This design was run with a modified .lib file in place of the original IHP SG13G2 PDK's. Gate delays, capacitances and power were changed (see the excerpt below), so these are not the results of the original IHP SG13G2. The PDK's .lef, .gds and wire RC files are unchanged.

[config.mk]
export PLATFORM = ihp-sg13g2
export DESIGN_NAME = tap_capture_seq_flat
export DESIGN_NICKNAME = d
export VERILOG_FILES = /design/src/rtl/tap_capture_pkg.sv /design/src/rtl/tap_capture_seq_if.sv /design/src/rtl/tap_shift_chain.sv /design/src/rtl/tap_capture_seq.sv /design/src/flat_wrapper.sv
export SDC_FILE = /design/constraint.sdc
export NUM_CORES = 1
export LEC_CHECK = 0
export BUFFER_PORTS_ARGS = -buffer_cell sg13g2_buf_2
export CAP_MARGIN = 20
export CORE_MARGIN = 22
export CORE_UTILIZATION = 24
export CTS_BUF_LIST = sg13g2_buf_4
export CTS_CLUSTER_DIAMETER = 100
export DETAILED_ROUTE_END_ITERATION = 7
export LIB_FILES = /design/modified/sg13g2_stdcell_typ_1p20V_25C.lib
export PLACE_DENSITY_LB_ADDON = 0.25
export SLEW_MARGIN = 20
export SYNTH_ARGS = -nofsm -noshare
export SYNTH_HDL_FRONTEND = slang
export SYNTH_SLANG_ARGS = --single-unit
[constraint.sdc]
create_clock -name clk -period 1 [get_ports clk]
set_clock_uncertainty 0.05 [all_clocks]
set_input_delay 0.05 -clock clk [delete_from_list [all_inputs] [get_ports clk]]
set_output_delay 0.05 -clock clk [all_outputs]
set_load 0.005 [all_outputs]
[src/rtl/tap_capture_pkg.sv]
// tap_capture_pkg: shared types and defaults for the tap capture sequencer.
//   state_t     - 2-bit scan FSM state encoding (IDLE, SCAN, DONE)
//   NUM_TAPS_DEF - default number of chain registers
//   TAP_W_DEF    - default tap index width, derived via tap_w()
package tap_capture_pkg;

  typedef logic [1:0] state_t;

  localparam state_t IDLE = 2'd0;
  localparam state_t SCAN = 2'd1;
  localparam state_t DONE = 2'd2;

  localparam int unsigned NUM_TAPS_DEF = 5;

  // Index width for n taps; never narrower than one bit.
  function automatic int unsigned tap_w(input int unsigned n);
    int unsigned w;
    w = $clog2(n);
    return (w < 1) ? 1 : w;
  endfunction

  localparam int unsigned TAP_W_DEF = tap_w(NUM_TAPS_DEF);

endpackage

[src/rtl/tap_capture_seq_if.sv]
// tap_capture_seq_if: data/handshake bundle for tap_capture_seq.
//   in    - serial data into the launch chain
//   start - scan request
//   out   - captured tap bit
//   tap   - index of the tap held in out
//   valid - out/tap hold a fresh capture
//   busy  - scan in progress
// master drives in/start (the environment), slave is the sequencer.
interface tap_capture_seq_if #(
  parameter int unsigned TAP_W = 3
);
  logic             in;
  logic             start;
  logic             out;
  logic [TAP_W-1:0] tap;
  logic             valid;
  logic             busy;

  modport master (
    output in,
    output start,
    input  out,
    input  tap,
    input  valid,
    input  busy
  );

  modport slave (
    input  in,
    input  start,
    output out,
    output tap,
    output valid,
    output busy
  );
endinterface

[src/rtl/tap_shift_chain.sv]
// tap_shift_chain: serial launch register chain.
//   clk - rising-edge clock
//   rst - asynchronous active-high reset, clears every tap
//   in  - serial data, shifted into sr[0] every edge
//   sr  - tap outputs, sr[i] is in delayed by i+1 edges
// One generate block per tap so each launch flop keeps a stable hierarchical
// name (g_tap[i].q) for timing constraints.
module tap_shift_chain #(
  parameter int unsigned NUM_TAPS = 5
) (
  input  logic                clk,
  input  logic                rst,
  input  logic                in,
  output logic [NUM_TAPS-1:0] sr
);

  for (genvar i = 0; i < NUM_TAPS; i++) begin : g_tap
    logic d;
    logic q;

    if (i == 0) begin : g_head
      assign d = in;
    end else begin : g_body
      assign d = sr[i-1];
    end

    always_ff @(posedge clk or posedge rst) begin
      if (rst) begin
        q <= 1'b0;
      end else begin
        q <= d;
      end
    end

    assign sr[i] = q;
  end

endmodule

[src/rtl/tap_capture_seq.sv]
// tap_capture_seq: scans every tap of a serial launch chain through one shared
// select mux into a single capture register.
//   clk - rising-edge clock
//   rst - asynchronous active-high reset
//   bus - slave side of tap_capture_seq_if:
//         in/start in, out/tap/valid/busy out (all outputs registered)
// A start accepted in IDLE launches a scan: tap 0..NUM_TAPS-1 are captured on
// consecutive edges, then one DONE cycle returns to IDLE. Because the chain
// shifts in lockstep with the scan index, every capture of one scan sees the
// bit that was on `in` at the edge that accepted start.
module tap_capture_seq
  import tap_capture_pkg::*;
#(
  parameter int unsigned NUM_TAPS = NUM_TAPS_DEF,
  parameter int unsigned TAP_W    = TAP_W_DEF
) (
  input logic              clk,
  input logic              rst,
  tap_capture_seq_if.slave bus
);

  localparam logic [TAP_W-1:0] LAST_IDX = TAP_W'(NUM_TAPS - 1);

  logic [NUM_TAPS-1:0] sr;

  state_t           state_q, state_d;
  logic [TAP_W-1:0] idx_q, idx_d;
  logic             out_q, out_d;
  logic [TAP_W-1:0] tap_q, tap_d;
  logic             valid_q, valid_d;
  logic             busy_q, busy_d;
  logic             sel_bit;

  tap_shift_chain #(
    .NUM_TAPS(NUM_TAPS)
  ) u_chain (
    .clk(clk),
    .rst(rst),
    .in (bus.in),
    .sr (sr)
  );

  // Shared NUM_TAPS:1 select mux; written as a compare loop so that index
  // codes beyond NUM_TAPS-1 (non-power-of-two chains) decode to 0 cleanly.
  always_comb begin
    sel_bit = 1'b0;
    for (int i = 0; i < NUM_TAPS; i++) begin
      if (idx_q == TAP_W'(i)) begin
        sel_bit = sr[i];
      end
    end
  end

  always_comb begin
    state_d = state_q;
    idx_d   = idx_q;
    out_d   = out_q;
    tap_d   = tap_q;
    valid_d = valid_q;
    case (state_q)
      IDLE: begin
        valid_d = 1'b0;
        if (bus.start) begin
          state_d = SCAN;
          idx_d   = '0;
        end
      end
      SCAN: begin
        out_d   = sel_bit;
        tap_d   = idx_q;
        valid_d = 1'b1;
        if (idx_q == LAST_IDX) begin
          state_d = DONE;
        end else begin
          idx_d = idx_q + TAP_W'(1);
        end
      end
      DONE: begin
        valid_d = 1'b0;
        state_d = IDLE;
      end
      default: begin
        valid_d = 1'b0;
        state_d = IDLE;
        idx_d   = '0;
      end
    endcase
    // busy is its own flop so the output has no decode logic behind it.
    busy_d = (state_d != IDLE);
  end

  always_ff @(posedge clk or posedge rst) begin
    if (rst) begin
      state_q <= IDLE;
      idx_q   <= '0;
      out_q   <= 1'b0;
      tap_q   <= '0;
      valid_q <= 1'b0;
      busy_q  <= 1'b0;
    end else begin
      state_q <= state_d;
      idx_q   <= idx_d;
      out_q   <= out_d;
      tap_q   <= tap_d;
      valid_q <= valid_d;
      busy_q  <= busy_d;
    end
  end

  assign bus.out   = out_q;
  assign bus.tap   = tap_q;
  assign bus.valid = valid_q;
  assign bus.busy  = busy_q;

endmodule

[src/flat_wrapper.sv]
// flat-port wrapper written by rule: the top's interface ports become plain ports
module tap_capture_seq_flat import tap_capture_pkg::*;
#(
  parameter int unsigned NUM_TAPS = NUM_TAPS_DEF,
  parameter int unsigned TAP_W    = TAP_W_DEF
)
  (clk, rst, bus_in, bus_start, bus_out, bus_tap, bus_valid, bus_busy);
  tap_capture_seq_if #(.TAP_W(TAP_W)) bus_i ();
  input logic clk;
  input logic rst;
  input wire logic [$bits(bus_i.in)-1:0] bus_in;
  input wire logic [$bits(bus_i.start)-1:0] bus_start;
  output wire logic [$bits(bus_i.out)-1:0] bus_out;
  output wire logic [$bits(bus_i.tap)-1:0] bus_tap;
  output wire logic [$bits(bus_i.valid)-1:0] bus_valid;
  output wire logic [$bits(bus_i.busy)-1:0] bus_busy;
  assign bus_i.in = bus_in;
  assign bus_i.start = bus_start;
  assign bus_out = bus_i.out;
  assign bus_tap = bus_i.tap;
  assign bus_valid = bus_i.valid;
  assign bus_busy = bus_i.busy;
  tap_capture_seq #(.NUM_TAPS(NUM_TAPS), .TAP_W(TAP_W)) u_core (.clk(clk), .rst(rst), .bus(bus_i));
endmodule
[ihp-sg13g2_excerpts/config.mk]
# From ihp-sg13g2/config.mk (excerpt)
# A value set with ?= is a default, which the design's own settings replace.
export DONT_USE_CELLS += \
sg13g2_lgcp_1 \
sg13g2_sighold \
sg13g2_slgcp_1 \
sg13g2_dfrbp_2
export MIN_ROUTING_LAYER    ?= Metal2
export MAX_ROUTING_LAYER    ?= Metal5
[ihp-sg13g2_excerpts/tech.lef]
# From ihp-sg13g2/lef/sg13g2_tech.lef (excerpt)
LAYER Metal1
  TYPE ROUTING ;
  DIRECTION HORIZONTAL ;
  PITCH 0.42 ;
  WIDTH 0.16 ;
END Metal1
LAYER Metal2
  TYPE ROUTING ;
  DIRECTION VERTICAL ;
  PITCH 0.48 ;
  WIDTH 0.20 ;
END Metal2
LAYER Metal3
  TYPE ROUTING ;
  DIRECTION HORIZONTAL ;
  PITCH 0.42 ;
  WIDTH 0.20 ;
END Metal3
LAYER Metal4
  TYPE ROUTING ;
  DIRECTION VERTICAL ;
  PITCH 0.48 ;
  WIDTH 0.20 ;
END Metal4
LAYER Metal5
  TYPE ROUTING ;
  DIRECTION HORIZONTAL ;
  PITCH 0.42 ;
  WIDTH 0.20 ;
END Metal5
# From ihp-sg13g2/lef/sg13g2_stdcell.lef (excerpt)
SITE CoreSite
  CLASS CORE ;
  SIZE 0.48 BY 3.78 ;
END CoreSite
[ihp-sg13g2_excerpts/setRC.tcl]
# From ihp-sg13g2/setRC.tcl (excerpt)
# Resistance in kohm and capacitance in pF, per um of wire. Final timing uses extracted values instead.
set_layer_rc -layer Metal2 -resistance 2.53519E-03 -capacitance 1.69121E-04
set_layer_rc -layer Metal3 -resistance 1.54329E-03 -capacitance 1.82832E-04
set_layer_rc -layer Metal4 -resistance 6.31424E-04 -capacitance 1.66454E-04
set_layer_rc -layer Metal5 -resistance 6.84051E-04 -capacitance 8.57431E-05
set_wire_rc -signal -resistance 2.07259E-03 -capacitance 1.73072E-04
set_wire_rc -clock -resistance 2.48603E-03 -capacitance 1.44812E-04
[ihp-sg13g2_excerpts/modified/cells.lib]
/* modified .lib (not the original values) */
/* Excerpt of the modified library that the flow read. Cells: for some kinds of gate, the type with
   the most instances after synthesis of run 1. It also covers part of the worst setup path after
   layout of run 1. Some of that path's arcs have their delay table, with only the index points near
   the path's slews and loads. Of an arc's conditions, only those that set its delay on the path are
   kept. Further tables are examples, with their first few index points only. Other cells,
   attributes and tables are omitted. */
/* /design/modified/sg13g2_stdcell_typ_1p20V_25C.lib (modified) */
library (sg13g2_stdcell_typ_1p20V_25C) {
  delay_model : table_lookup;
  capacitive_load_unit (1,pf);
  leakage_power_unit : "1pW";
  time_unit : "1ns";
  voltage_unit : "1V";
  nom_voltage : 1.2;
  power_lut_template (POWER_7x7ds1) {
    variable_1 : input_transition_time;
    variable_2 : total_output_net_capacitance;
  }
  lu_table_template (TIMING_DELAY_7x7ds1) {
    variable_1 : input_net_transition;
    variable_2 : total_output_net_capacitance;
  }
  power_lut_template (passive_POWER_7x1ds1) {
    variable_1 : input_transition_time;
  }
  cell (sg13g2_a21oi_1) {
    area : 9.072;
    cell_leakage_power : 175.15;
    pin (Y) {
      direction : "output";
      function : "!((A1*A2)+B1)";
      max_capacitance : 0.3;
      timing () {
        related_pin : "A1";
        timing_sense : negative_unate;
        timing_type : combinational;
        cell_rise (TIMING_DELAY_7x7ds1) {
          index_1 ("0.0186, 0.0966");
          index_2 ("0.001, 0.0234, 0.039");
          values ( \
            "0.041281, 0.157259, 0.236488", \
            "0.0639301, 0.185823, 0.265425" \
          );
        }
      }
    }
    pin (A1) {
      direction : "input";
      capacitance : 0.00213988;
    }
    pin (A2) {
      direction : "input";
      capacitance : 0.00216514;
    }
    pin (B1) {
      direction : "input";
      capacitance : 0.00204359;
    }
  }
  cell (sg13g2_and2_1) {
    area : 9.072;
    cell_leakage_power : 202.287;
    pin (X) {
      direction : "output";
      function : "(A*B)";
      max_capacitance : 0.3;
      timing () {
        related_pin : "A";
        timing_sense : positive_unate;
        timing_type : combinational;
        cell_rise (TIMING_DELAY_7x7ds1) {
          index_1 ("0.0186, 0.0966");
          index_2 ("0.001, 0.0234");
          values ( \
            "0.0676235, 0.137784", \
            "0.100457, 0.17161" \
          );
        }
      }
    }
    pin (A) {
      direction : "input";
      capacitance : 0.0019832;
    }
    pin (B) {
      direction : "input";
      capacitance : 0.00197817;
    }
  }
  cell (sg13g2_buf_2) {
    area : 9.072;
    pin (X) {
      direction : "output";
      function : "A";
      max_capacitance : 0.6;
      timing () {
        related_pin : "A";
        timing_sense : positive_unate;
        timing_type : combinational;
        cell_fall (TIMING_DELAY_7x7ds1) {
          index_1 ("0.0186, 0.0966, 0.174");
          index_2 ("0.001, 0.0468");
          values ( \
            "0.0512801, 0.102957", \
            "0.0817561, 0.134525", \
            "0.101793, 0.156162" \
          );
        }
      }
    }
    pin (A) {
      direction : "input";
      capacitance : 0.00209541;
    }
  }
  cell (sg13g2_buf_8) {
    area : 23.5872;
    cell_leakage_power : 852.009;
    pin (X) {
      direction : "output";
      function : "A";
      max_capacitance : 2.4;
    }
    pin (A) {
      direction : "input";
      capacitance : 0.00685262;
    }
  }
  cell (sg13g2_dfrbpq_1) {
    area : 48.9888;
    cell_leakage_power : 781.089;
    pin (Q) {
      direction : "output";
      function : "IQ";
      max_capacitance : 0.3;
      timing () {
        related_pin : "CLK";
        timing_sense : non_unate;
        timing_type : rising_edge;
        cell_rise (TIMING_DELAY_7x7ds1) {
          index_1 ("0.0186, 0.0966");
          index_2 ("0.001, 0.0234");
          values ( \
            "0.117234, 0.166167", \
            "0.145412, 0.194776" \
          );
        }
      }
    }
    pin (CLK) {
      direction : "input";
      capacitance : 0.00216035;
      internal_power () {
        rise_power (passive_POWER_7x1ds1) {
          index_1 ("0.0186, 0.0966");
          values ( \
            "0.0108259, 0.0104473" \
          );
        }
      }
    }
    pin (D) {
      direction : "input";
      capacitance : 0.0011073;
    }
    pin (RESET_B) {
      direction : "input";
      capacitance : 0.00396759;
    }
    ff (IQ,IQN) {
      clear : "RESET_B'";
      clocked_on : "CLK";
      next_state : "D";
    }
  }
  cell (sg13g2_dlygate4sd3_1) {
    area : 16.3296;
    pin (X) {
      direction : "output";
      function : "A";
      max_capacitance : 0.3;
      timing () {
        related_pin : "A";
        timing_sense : positive_unate;
        timing_type : combinational;
        cell_fall (TIMING_DELAY_7x7ds1) {
          index_1 ("0.0186, 0.0966");
          index_2 ("0.001, 0.0234, 0.039");
          values ( \
            "0.301501, 0.367124, 0.400282", \
            "0.337743, 0.403345, 0.436069" \
          );
        }
      }
    }
    pin (A) {
      direction : "input";
      capacitance : 0.0012014;
    }
  }
  cell (sg13g2_inv_1) {
    area : 5.4432;
    cell_leakage_power : 59.223;
    pin (Y) {
      direction : "output";
      function : "!(A)";
      max_capacitance : 0.3;
      timing () {
        related_pin : "A";
        timing_sense : negative_unate;
        timing_type : combinational;
        cell_rise (TIMING_DELAY_7x7ds1) {
          index_1 ("0.0186, 0.0966, 0.174");
          index_2 ("0.001, 0.0234");
          values ( \
            "0.0166574, 0.0687665", \
            "0.0322651, 0.103177", \
            "0.040062, 0.130434" \
          );
        }
      }
    }
    pin (A) {
      direction : "input";
      capacitance : 0.00220794;
    }
  }
  cell (sg13g2_mux2_1) {
    area : 18.144;
    cell_leakage_power : 256.193;
    pin (X) {
      direction : "output";
      function : "(!S*A0)+(S*A1)";
      max_capacitance : 0.3;
      timing () {
        related_pin : "A0";
        timing_sense : positive_unate;
        timing_type : combinational;
        cell_rise (TIMING_DELAY_7x7ds1) {
          index_1 ("0.0186, 0.0966, 0.174");
          index_2 ("0.001, 0.0234, 0.039");
          values ( \
            "0.074652, 0.141382, 0.183326", \
            "0.108209, 0.175254, 0.217289", \
            "0.131045, 0.198933, 0.241104" \
          );
        }
      }
      internal_power () {
        related_pin : "S";
        rise_power (POWER_7x7ds1) {
          index_1 ("0.0186, 0.0966, 0.174");
          index_2 ("0.001, 0.0234");
          values ( \
            "0.00698911, 0.00728217", \
            "0.00691878, 0.00719698", \
            "0.00689476, 0.00711844" \
          );
        }
      }
    }
    pin (A0) {
      direction : "input";
      capacitance : 0.00186297;
    }
    pin (A1) {
      direction : "input";
      capacitance : 0.00193269;
    }
    pin (S) {
      direction : "input";
      capacitance : 0.00338371;
    }
  }
  cell (sg13g2_nand2_1) {
    area : 7.2576;
    cell_leakage_power : 146.242;
    pin (Y) {
      direction : "output";
      function : "!(A*B)";
      max_capacitance : 0.3;
      timing () {
        related_pin : "B";
        timing_sense : negative_unate;
        timing_type : combinational;
        cell_fall (TIMING_DELAY_7x7ds1) {
          index_1 ("0.0186, 0.0966, 0.174, 0.3294");
          index_2 ("0.001, 0.0234, 0.039");
          values ( \
            "0.0326066, 0.119203, 0.178429", \
            "0.0555158, 0.153506, 0.213461", \
            "0.0687932, 0.182614, 0.245522", \
            "0.0858698, 0.230255, 0.301035" \
          );
        }
      }
    }
    pin (A) {
      direction : "input";
      capacitance : 0.00271277;
    }
    pin (B) {
      direction : "input";
      capacitance : 0.00279943;
    }
  }
  cell (sg13g2_nor2_1) {
    area : 7.2576;
    cell_leakage_power : 79.6066;
    pin (Y) {
      direction : "output";
      function : "!(A+B)";
      max_capacitance : 0.3;
      timing () {
        related_pin : "A";
        timing_sense : negative_unate;
        timing_type : combinational;
        cell_rise (TIMING_DELAY_7x7ds1) {
          index_1 ("0.0186, 0.0966, 0.174");
          index_2 ("0.001, 0.0234, 0.039");
          values ( \
            "0.0285246, 0.117584, 0.178633", \
            "0.0446152, 0.138747, 0.200002", \
            "0.0533582, 0.157213, 0.21925" \
          );
        }
      }
    }
    pin (A) {
      direction : "input";
      capacitance : 0.00264539;
    }
    pin (B) {
      direction : "input";
      capacitance : 0.00253958;
    }
  }
  cell (sg13g2_o21ai_1) {
    area : 9.072;
    cell_leakage_power : 121.574;
    pin (Y) {
      direction : "output";
      function : "!((A1+A2)*B1)";
      max_capacitance : 0.3;
      timing () {
        related_pin : "B1";
        timing_sense : negative_unate;
        timing_type : combinational;
        when : "(!A1 * A2)";
        cell_rise (TIMING_DELAY_7x7ds1) {
          index_1 ("0.0186, 0.0966");
          index_2 ("0.001, 0.0234");
          values ( \
            "0.0175616, 0.0695882", \
            "0.0334946, 0.0986615" \
          );
        }
      }
      internal_power () {
        related_pin : "B1";
        rise_power (POWER_7x7ds1) {
          index_1 ("0.0186, 0.0966, 0.174");
          index_2 ("0.001, 0.0234");
          values ( \
            "0.00167436, 0.0021821", \
            "0.00152273, 0.00194875", \
            "0.00166932, 0.00180573" \
          );
        }
      }
    }
    pin (A1) {
      direction : "input";
      capacitance : 0.00246123;
    }
    pin (A2) {
      direction : "input";
      capacitance : 0.00243864;
    }
    pin (B1) {
      direction : "input";
      capacitance : 0.00234303;
    }
  }
  cell (sg13g2_xnor2_1) {
    area : 14.5152;
    cell_leakage_power : 294.098;
    pin (Y) {
      direction : "output";
      function : "!(A^B)";
      max_capacitance : 0.3;
      timing () {
        related_pin : "A";
        timing_sense : non_unate;
        timing_type : combinational;
        cell_rise (TIMING_DELAY_7x7ds1) {
          index_1 ("0.0186, 0.0966, 0.174");
          index_2 ("0.001, 0.0234");
          values ( \
            "0.041341, 0.141675", \
            "0.0622727, 0.166123", \
            "0.0752759, 0.187239" \
          );
        }
      }
    }
    pin (A) {
      direction : "input";
      capacitance : 0.00399147;
    }
    pin (B) {
      direction : "input";
      capacitance : 0.0036127;
    }
  }
}
(results with the modified .lib)
Cells and area after synthesis of run 1, for the excerpt's cell types
{"lib_cell": "dfrbpq_1", "count": 16, "area_um2": 783.8}
{"lib_cell": "nand2_1", "count": 6, "area_um2": 43.5}
{"lib_cell": "o21ai_1", "count": 5, "area_um2": 45.4}
{"lib_cell": "mux2_1", "count": 3, "area_um2": 54.4}
{"lib_cell": "a21oi_1", "count": 3, "area_um2": 27.2}
{"lib_cell": "and2_1", "count": 2, "area_um2": 18.1}
{"lib_cell": "nor2_1", "count": 2, "area_um2": 14.5}
{"lib_cell": "inv_1", "count": 2, "area_um2": 10.9}
{"lib_cell": "buf_8", "count": 1, "area_um2": 23.6}
{"lib_cell": "xnor2_1", "count": 1, "area_um2": 14.5}
{"lib_cell": "other types (8)", "count": 10, "area_um2": 112.5}
{"lib_cell": "all cells", "count": 51, "area_um2": 1148.5}

Cell delays on the worst setup path of the routed design of run 1
With extracted wires. A load is pins plus wire; the timer also models wire resistance, so a delay can differ from the table's value at that load.
{"block": "layout_path_start", "kind": "input to register", "input_arrival_ns": 0.0500}
{"lib_cell": "dlygate4sd3_1", "arc": "A to X", "edges": "fall to fall", "input_wire_delay_ns": 0.0000, "input_slew_ns": 0.0001, "fanout": 1, "load_pF": 0.0034, "cell_delay_ns": 0.2999}
{"lib_cell": "buf_2", "arc": "A to X", "edges": "fall to fall", "input_wire_delay_ns": 0.0000, "input_slew_ns": 0.0320, "fanout": 2, "load_pF": 0.0070, "cell_delay_ns": 0.0632}
{"lib_cell": "a21oi_1", "arc": "A1 to Y", "edges": "fall to rise", "input_wire_delay_ns": 0.0001, "input_slew_ns": 0.0204, "fanout": 3, "load_pF": 0.0159, "cell_delay_ns": 0.1190}
{"lib_cell": "nand2_1", "arc": "B to Y", "edges": "rise to fall", "input_wire_delay_ns": 0.0002, "input_slew_ns": 0.1363, "fanout": 1, "load_pF": 0.0042, "cell_delay_ns": 0.0775}
{"lib_cell": "o21ai_1", "arc": "B1 to Y", "edges": "fall to rise", "input_wire_delay_ns": 0.0000, "input_slew_ns": 0.0449, "fanout": 1, "load_pF": 0.0052, "cell_delay_ns": 0.0336}
{"block": "layout_path_end", "arrival_ns": 0.6437, "required_time_ns": 1.0004, "slack_ns": 0.3567}

(results with the modified .lib)
==> impl_metrics.ini, run 1 <==
[sta]
setup_tns_ns = 0
worst_slew_pin_slew_ns = 0.138
max_freq_mhz = 1550
finalCritPeriodShare_pct = 64.3
slew_violations = 0
whs_ns = 0.0615
maxSlewHeadroom_pct = 94.5
rsz0062_at_grt = no
setup_ws_ns = 0.357
hold_viol_final = 0
finalCriticalPeriod_ns = 0.643
drv_fanout = 0
finalSetupViolCount = 0

[layout]
nNetsFinal = 74
antennaDiodeCount = 0
fin_cells = 68
fill_cells = 315
drive_above_1_share_pct = 27.9
area_delta_synth_final_pct = 15.5
final_util_pct = 28.4

[drt]
num_vias = 381
dr.pass1.iters = 2
initialDrtViolationCount = 7
via_per_inst = 5.60
drcViolationCount = 0
drt-total-wl_mm = 1.68
ant_nets = 0
routedWlPerCell_microns = 24.7

[floorplanning]
io_pins = 10
fp.dieW_microns = 113
taps = 0
dieArea_sq_um = 12800
start_util_pct = 24.6
core_sq_um = 4670
row_count = 18
die_h_microns = 113

[global_routing]
grt_pass1_wl_mm = 2.71
first_global_vias = 410
grt_max_degree = 9
antenna_found_initial = 0
grt.total_usage_pct = 2.20
grt.overflow.total = 0

[setup_path]
r2r_slack_ns = 0.38
critPathCaptureType = register
timing.rr.start = u_core.idx_q[1]$_DFFE_PP0P_
reg2reg_depth = 3
slowest_stage = dlygate4sd3_1
worstSetupStartpointType = input pin
critPathKind = in -> reg
path_max_fanout = 3
worstPathRequired_ns = 1.00
crit_path_cell_trace = dlygate4sd3_1 > buf_2 > a21oi_1 > nand2_1 > o21ai_1
cp-startpoint = bus_start
slowest_delay_ns = 0.30
critical_path_arrival_ns = 0.64
r2r_end = u_core.bus.out$_DFFE_PP0P_

[logic_synthesis]
synth_cell_type_count = 18
ys_ff_latch = 16
synth-xor-area-share_pct = 2.53
postSynthCellCount = 51
synth_mux_area_share_pct = 6.48
synth_area_sq_um = 1150
ys_warn_count = 1
synth-compound-area-share_pct = 7.26
seq_area_frac_synth_pct = 68.2
synth_fp_nets = 55
synth-simple-area-share_pct = 10.9
synth_comb_area_leader = simple AND/OR/NAND/NOR gates
avgSynthCellArea_sq_um = 22.5

[clock_tree]
clk_latency_ns = 0.14
numCtsBuffers = 5
cts_sinks = 16
root_buffer = buf_4
cts_tree = done
path_clk_slew_ns = 0.03
clockBufferDepth = 2
cts_setup_buffers = 0
htree_num_levels = 2
cts_resized = 0

[power]
power_density_nw_per_um2 = 1360
irDropWorstVdd_mv = 13.3
leakage_nw = 248

[placed_design]
placed_cells = 61
gp_congestion = 0.482
port_buffers = 9
dpl_worst_slack_ns = 0.386
place_hpwl_mm = 1.22

[min_path]
holdCritPathClass = in -> async

[outcome]
outcome = complete, no violations

[run]
maxCapViolCount = 0
sequential cells by signal (all words and copies together), names as in the netlist:
name	count
u_core.u_chain.g_tap.q	5
u_core.idx_q	3
u_core.bus.valid	1
u_core.bus.busy	1
u_core.bus.tap	3
u_core.state_q	2
u_core.bus.out	1
worst max path at each step:
stage	end	slack, ns	cells past startpoint
after CTS	u_core.idx_q[2]$_DFFE_PP0P_	0.37	5
after global placement	u_core.bus.out$_DFFE_PP0P_	0.38	3
after global routing	u_core.state_q[0]$_DFF_PP0_	0.33	4
after floorplan	u_core.bus.out$_DFFE_PP0P_	0.46	3
final	u_core.idx_q[2]$_DFFE_PP0P_	0.36	5
after detailed placement	u_core.bus.out$_DFFE_PP0P_	0.39	3
cells in the final DEF (no fill, tap or decap):
cell           Yosys  final
a21oi_1            3      3
mux2_1             3      3
buf_2              0      9
dfrbpq_1          16     16
inv_1              2      2
nor2_2             1      1
inv_2              1      1
nor2_1             2      2
dlygate4sd3_1      0      2
nand2_2            1      1
buf_4              0      5
and2_1             2      2
xnor2_1            1      1
inv_4              1      1
xor2_1             1      1
a22oi_1            1      1
mux2_2             1      1
buf_1              0      2
o21ai_1            5      5
nand2b_1           3      3
nand2_1            6      6
worst max-delay path, delay by kind of cell:
family / cells / cell delay [ns]
buf+inv: 2 / 0.36
compound gates: 2 / 0.15
simple gates: 1 / 0.08
layout make-up:
cell class	instances	area (sq um)	area share, %
inverter	4	29.0	2.19
timing repair buffer	13	129	9.71
sequential	16	784	59.1
clock buffer	5	72.6	5.47
multi-input combinational	30	312	23.5
per-layer routing:
layer | routed length (microns) | track usage (%) | vias up | part of all wire (%)
Metal1 | - | - | 215 | -
Metal2 | 929 | 5.48 | 166 | 55
Metal3 | 751 | 3.58 | 0 | 45
Metal4 | 0 | 0 | 0 | 0
Metal5 | 0 | 0 | - | 0
synthesized netlist by cell type, drive strengths merged:
| cell type | count | area [sq um] |
|---|---|---|
| xnor2 | 1 | 14.5 |
| nor2 | 3 | 25.4 |
| o21ai | 5 | 45.4 |
| inv | 4 | 29.0 |
| a22oi | 1 | 10.8 |
| xor2 | 1 | 14.5 |
| and2 | 2 | 18.1 |
| buf | 1 | 23.6 |
| nand2 | 7 | 54.4 |
| a21oi | 3 | 27.2 |
| mux2 | 4 | 74.4 |
| dfrbpq | 16 | 784 |
| nand2b | 3 | 27.2 |
logic make-up (layout without fill, tap and decap cells):
family,Yosys count,after routing
AOI/OAI and AO/OA,9,9
xor gates and xnor gates,2,2
DFF,16,16
and+or+nand+nor,15,15
buffers and inverters,5,22
muxes,4,4
report_power, final:
group | internal [mW] | switching, mW | total (mW)
clock network | 0.126 | 0.122 | 0.249
logic | 0.183 | 0.165 | 0.348
registers | 1.12 | 0.0943 | 1.21
total | 1.42 | 0.382 | 1.81
per-stage QoR:
stage	power [mW]	area [sq um]
after floorplan	1.45	1150
after global placement	1.57	1220
after detailed placement	1.57	1220
after CTS	1.83	1330
after global routing	1.91	1330
final	1.81	1330
repair_timing:
action / 4_1_cts / 5_1_grt
hold buffers: 2 / 0
endpoints found under the hold margin: 2 / 0
setup endpoints to repair: 0 / 0
No activity file was read; power rests on OpenSTA's default activity.
==> run 2: changes to the inputs <==
==> constraint.sdc (replaced) <==
create_clock -name clk -period 0.8 [get_ports clk]
set_clock_uncertainty 0.05 [all_clocks]
set_input_delay 0.04 -clock clk [delete_from_list [all_inputs] [get_ports clk]]
set_output_delay 0.04 -clock clk [all_outputs]
set_load 0.005 [all_outputs]
(results with the modified .lib)
==> impl_metrics.ini, run 2 (synthesized netlist as in run 1, its figures left out) <==
[layout]
seqCellArea_sq_um = 784
drive_above_1_share_pct = 27.9
nNetsFinal = 74
multi_input_comb_area_sq_um = 312
final_util_pct = 28.4
regMostFlops = u_core.u_chain.g_tap.q
final_cell_area_sq_um = 1330
layout_commonest_cell = dfrbpq_1
antennaDiodeCount = 0
largest_reg_flops = 5
layout_common_cells = dfrbpq_1, buf_2, nand2_1
fill_cells = 326
fin_cells = 68
area_delta_synth_final_pct = 15.5

[global_routing]
grt.total_usage_pct = 2.09
grt_max_degree = 9
first_global_vias = 411
grt_pass1_wl_mm = 2.64
grt.overflow.total = 0
antenna_found_initial = 0

[power]
power_density_nw_per_um2 = 1690
power_mw = 2.25
irDropWorstVdd_mv = 12.6
leakage_nw = 246

[floorplanning]
fp.dieW_microns = 113
die_h_microns = 113
start_util_pct = 24.6
taps = 0
dieArea_sq_um = 12800
core_sq_um = 4670
io_pins = 10
row_count = 18

[setup_path]
critical_path_arrival_ns = 0.62
critPathKind = reg -> reg
worstSetupStartpointType = register
path_max_fanout = 7
critPathCaptureType = register
worstPathRequired_ns = 0.80

[min_path]
holdCritPathClass = in -> async

[clock_tree]
cts_sinks = 16
cts_resized = 0
path_clk_slew_ns = 0.03
clk_latency_ns = 0.14
htree_num_levels = 2
cts_tree = done
root_buffer = buf_4
clockBufferDepth = 2
numCtsBuffers = 5
cts_setup_buffers = 0
cts_hold_buf = 2

[sta]
finalSetupViolCount = 0
setup_tns_ns = 0
maxSlewHeadroom_pct = 94.5
finalCriticalPeriod_ns = 0.619
finalCritPeriodShare_pct = 77.4
drv_fanout = 0
max_freq_mhz = 1610
slew_violations = 0
rsz0062_at_grt = no
worst_slew_pin_slew_ns = 0.138
hold_viol_final = 0

[drt]
initialDrtViolationCount = 9
drt-total-wl_mm = 1.64
drcViolationCount = 0
num_vias = 399
routedWlPerCell_microns = 24.1
dr.pass1.iters = 4
ant_nets = 0
via_per_inst = 5.87

[placed_design]
port_buffers = 9
gp_congestion = 0.482
place_hpwl_mm = 1.22
placed_cells = 61
dpl_cell_area_sq_um = 1220

[outcome]
outcome = complete, no violations

[run]
maxCapViolCount = 0
[run 2: cell counts in the layout (fill, tap and decap cells not counted)]
Identical to the previous run, type by type.
[run 2: worst max-delay path: stages, from the launching register on]
cell and delay (ns):
dfrbpq_1 0.19, mux2_1 0.18, o21ai_1 0.06, a22oi_1 0.06
[run 2: metal layers]
layer / track usage [%] / routed length [microns] / vias up
Metal4: 0 / 24 / 0
Metal1: - / - / 217
Metal3: 3.43 / 736 / 6
Metal5: 0 / 0 / -
Metal2: 5.14 / 880 / 176
[run 2: final cells by class]
cell class	count	area share (%)
inverters	4	2.19
clock buffers	5	5.47
flip-flops and latches	16	59.1
repair buffers	13	9.71
multi-input cells	30	23.5
[run 2: worst paths after layout]
| kind | startpoint | end | slack (ns) | cells past startpoint |
|---|---|---|---|---|
| setup / recovery | u_core.idx_q[1]$_DFFE_PP0P_ | u_core.bus.out$_DFFE_PP0P_ | 0.18 | 3 |
| hold / removal | rst | u_core.bus.tap[1]$_DFFE_PP0P_ | 0.06 | 2 |
| max in group asynchronous | rst | u_core.state_q[0]$_DFF_PP0_ | 0.45 | 3 |
| setup reg to reg | u_core.idx_q[1]$_DFFE_PP0P_ | u_core.bus.out$_DFFE_PP0P_ | 0.18 | 3 |
| hold reg to reg | u_core.u_chain.g_tap[2].q$_DFF_PP0_ | u_core.u_chain.g_tap[3].q$_DFF_PP0_ | 0.10 | 0 |
| min in group clk | u_core.u_chain.g_tap[2].q$_DFF_PP0_ | u_core.u_chain.g_tap[3].q$_DFF_PP0_ | 0.10 | 0 |
[run 2: report_power, final]
group / switching [mW] / internal [mW] / total [mW]
Clock: 0.147 / 0.157 / 0.304
Combinational: 0.203 / 0.228 / 0.432
Sequential: 0.114 / 1.39 / 1.51
[run 2: metrics by stage]
stage | hold WS (ns) | setup slack [ns]
global placement | 0.0630 | 0.183
global route | 0.0703 | 0.140
finish | 0.0591 | 0.181
floorplan | 0.0142 | 0.263
CTS | 0.0614 | 0.179
detailed placement | 0.0621 | 0.185
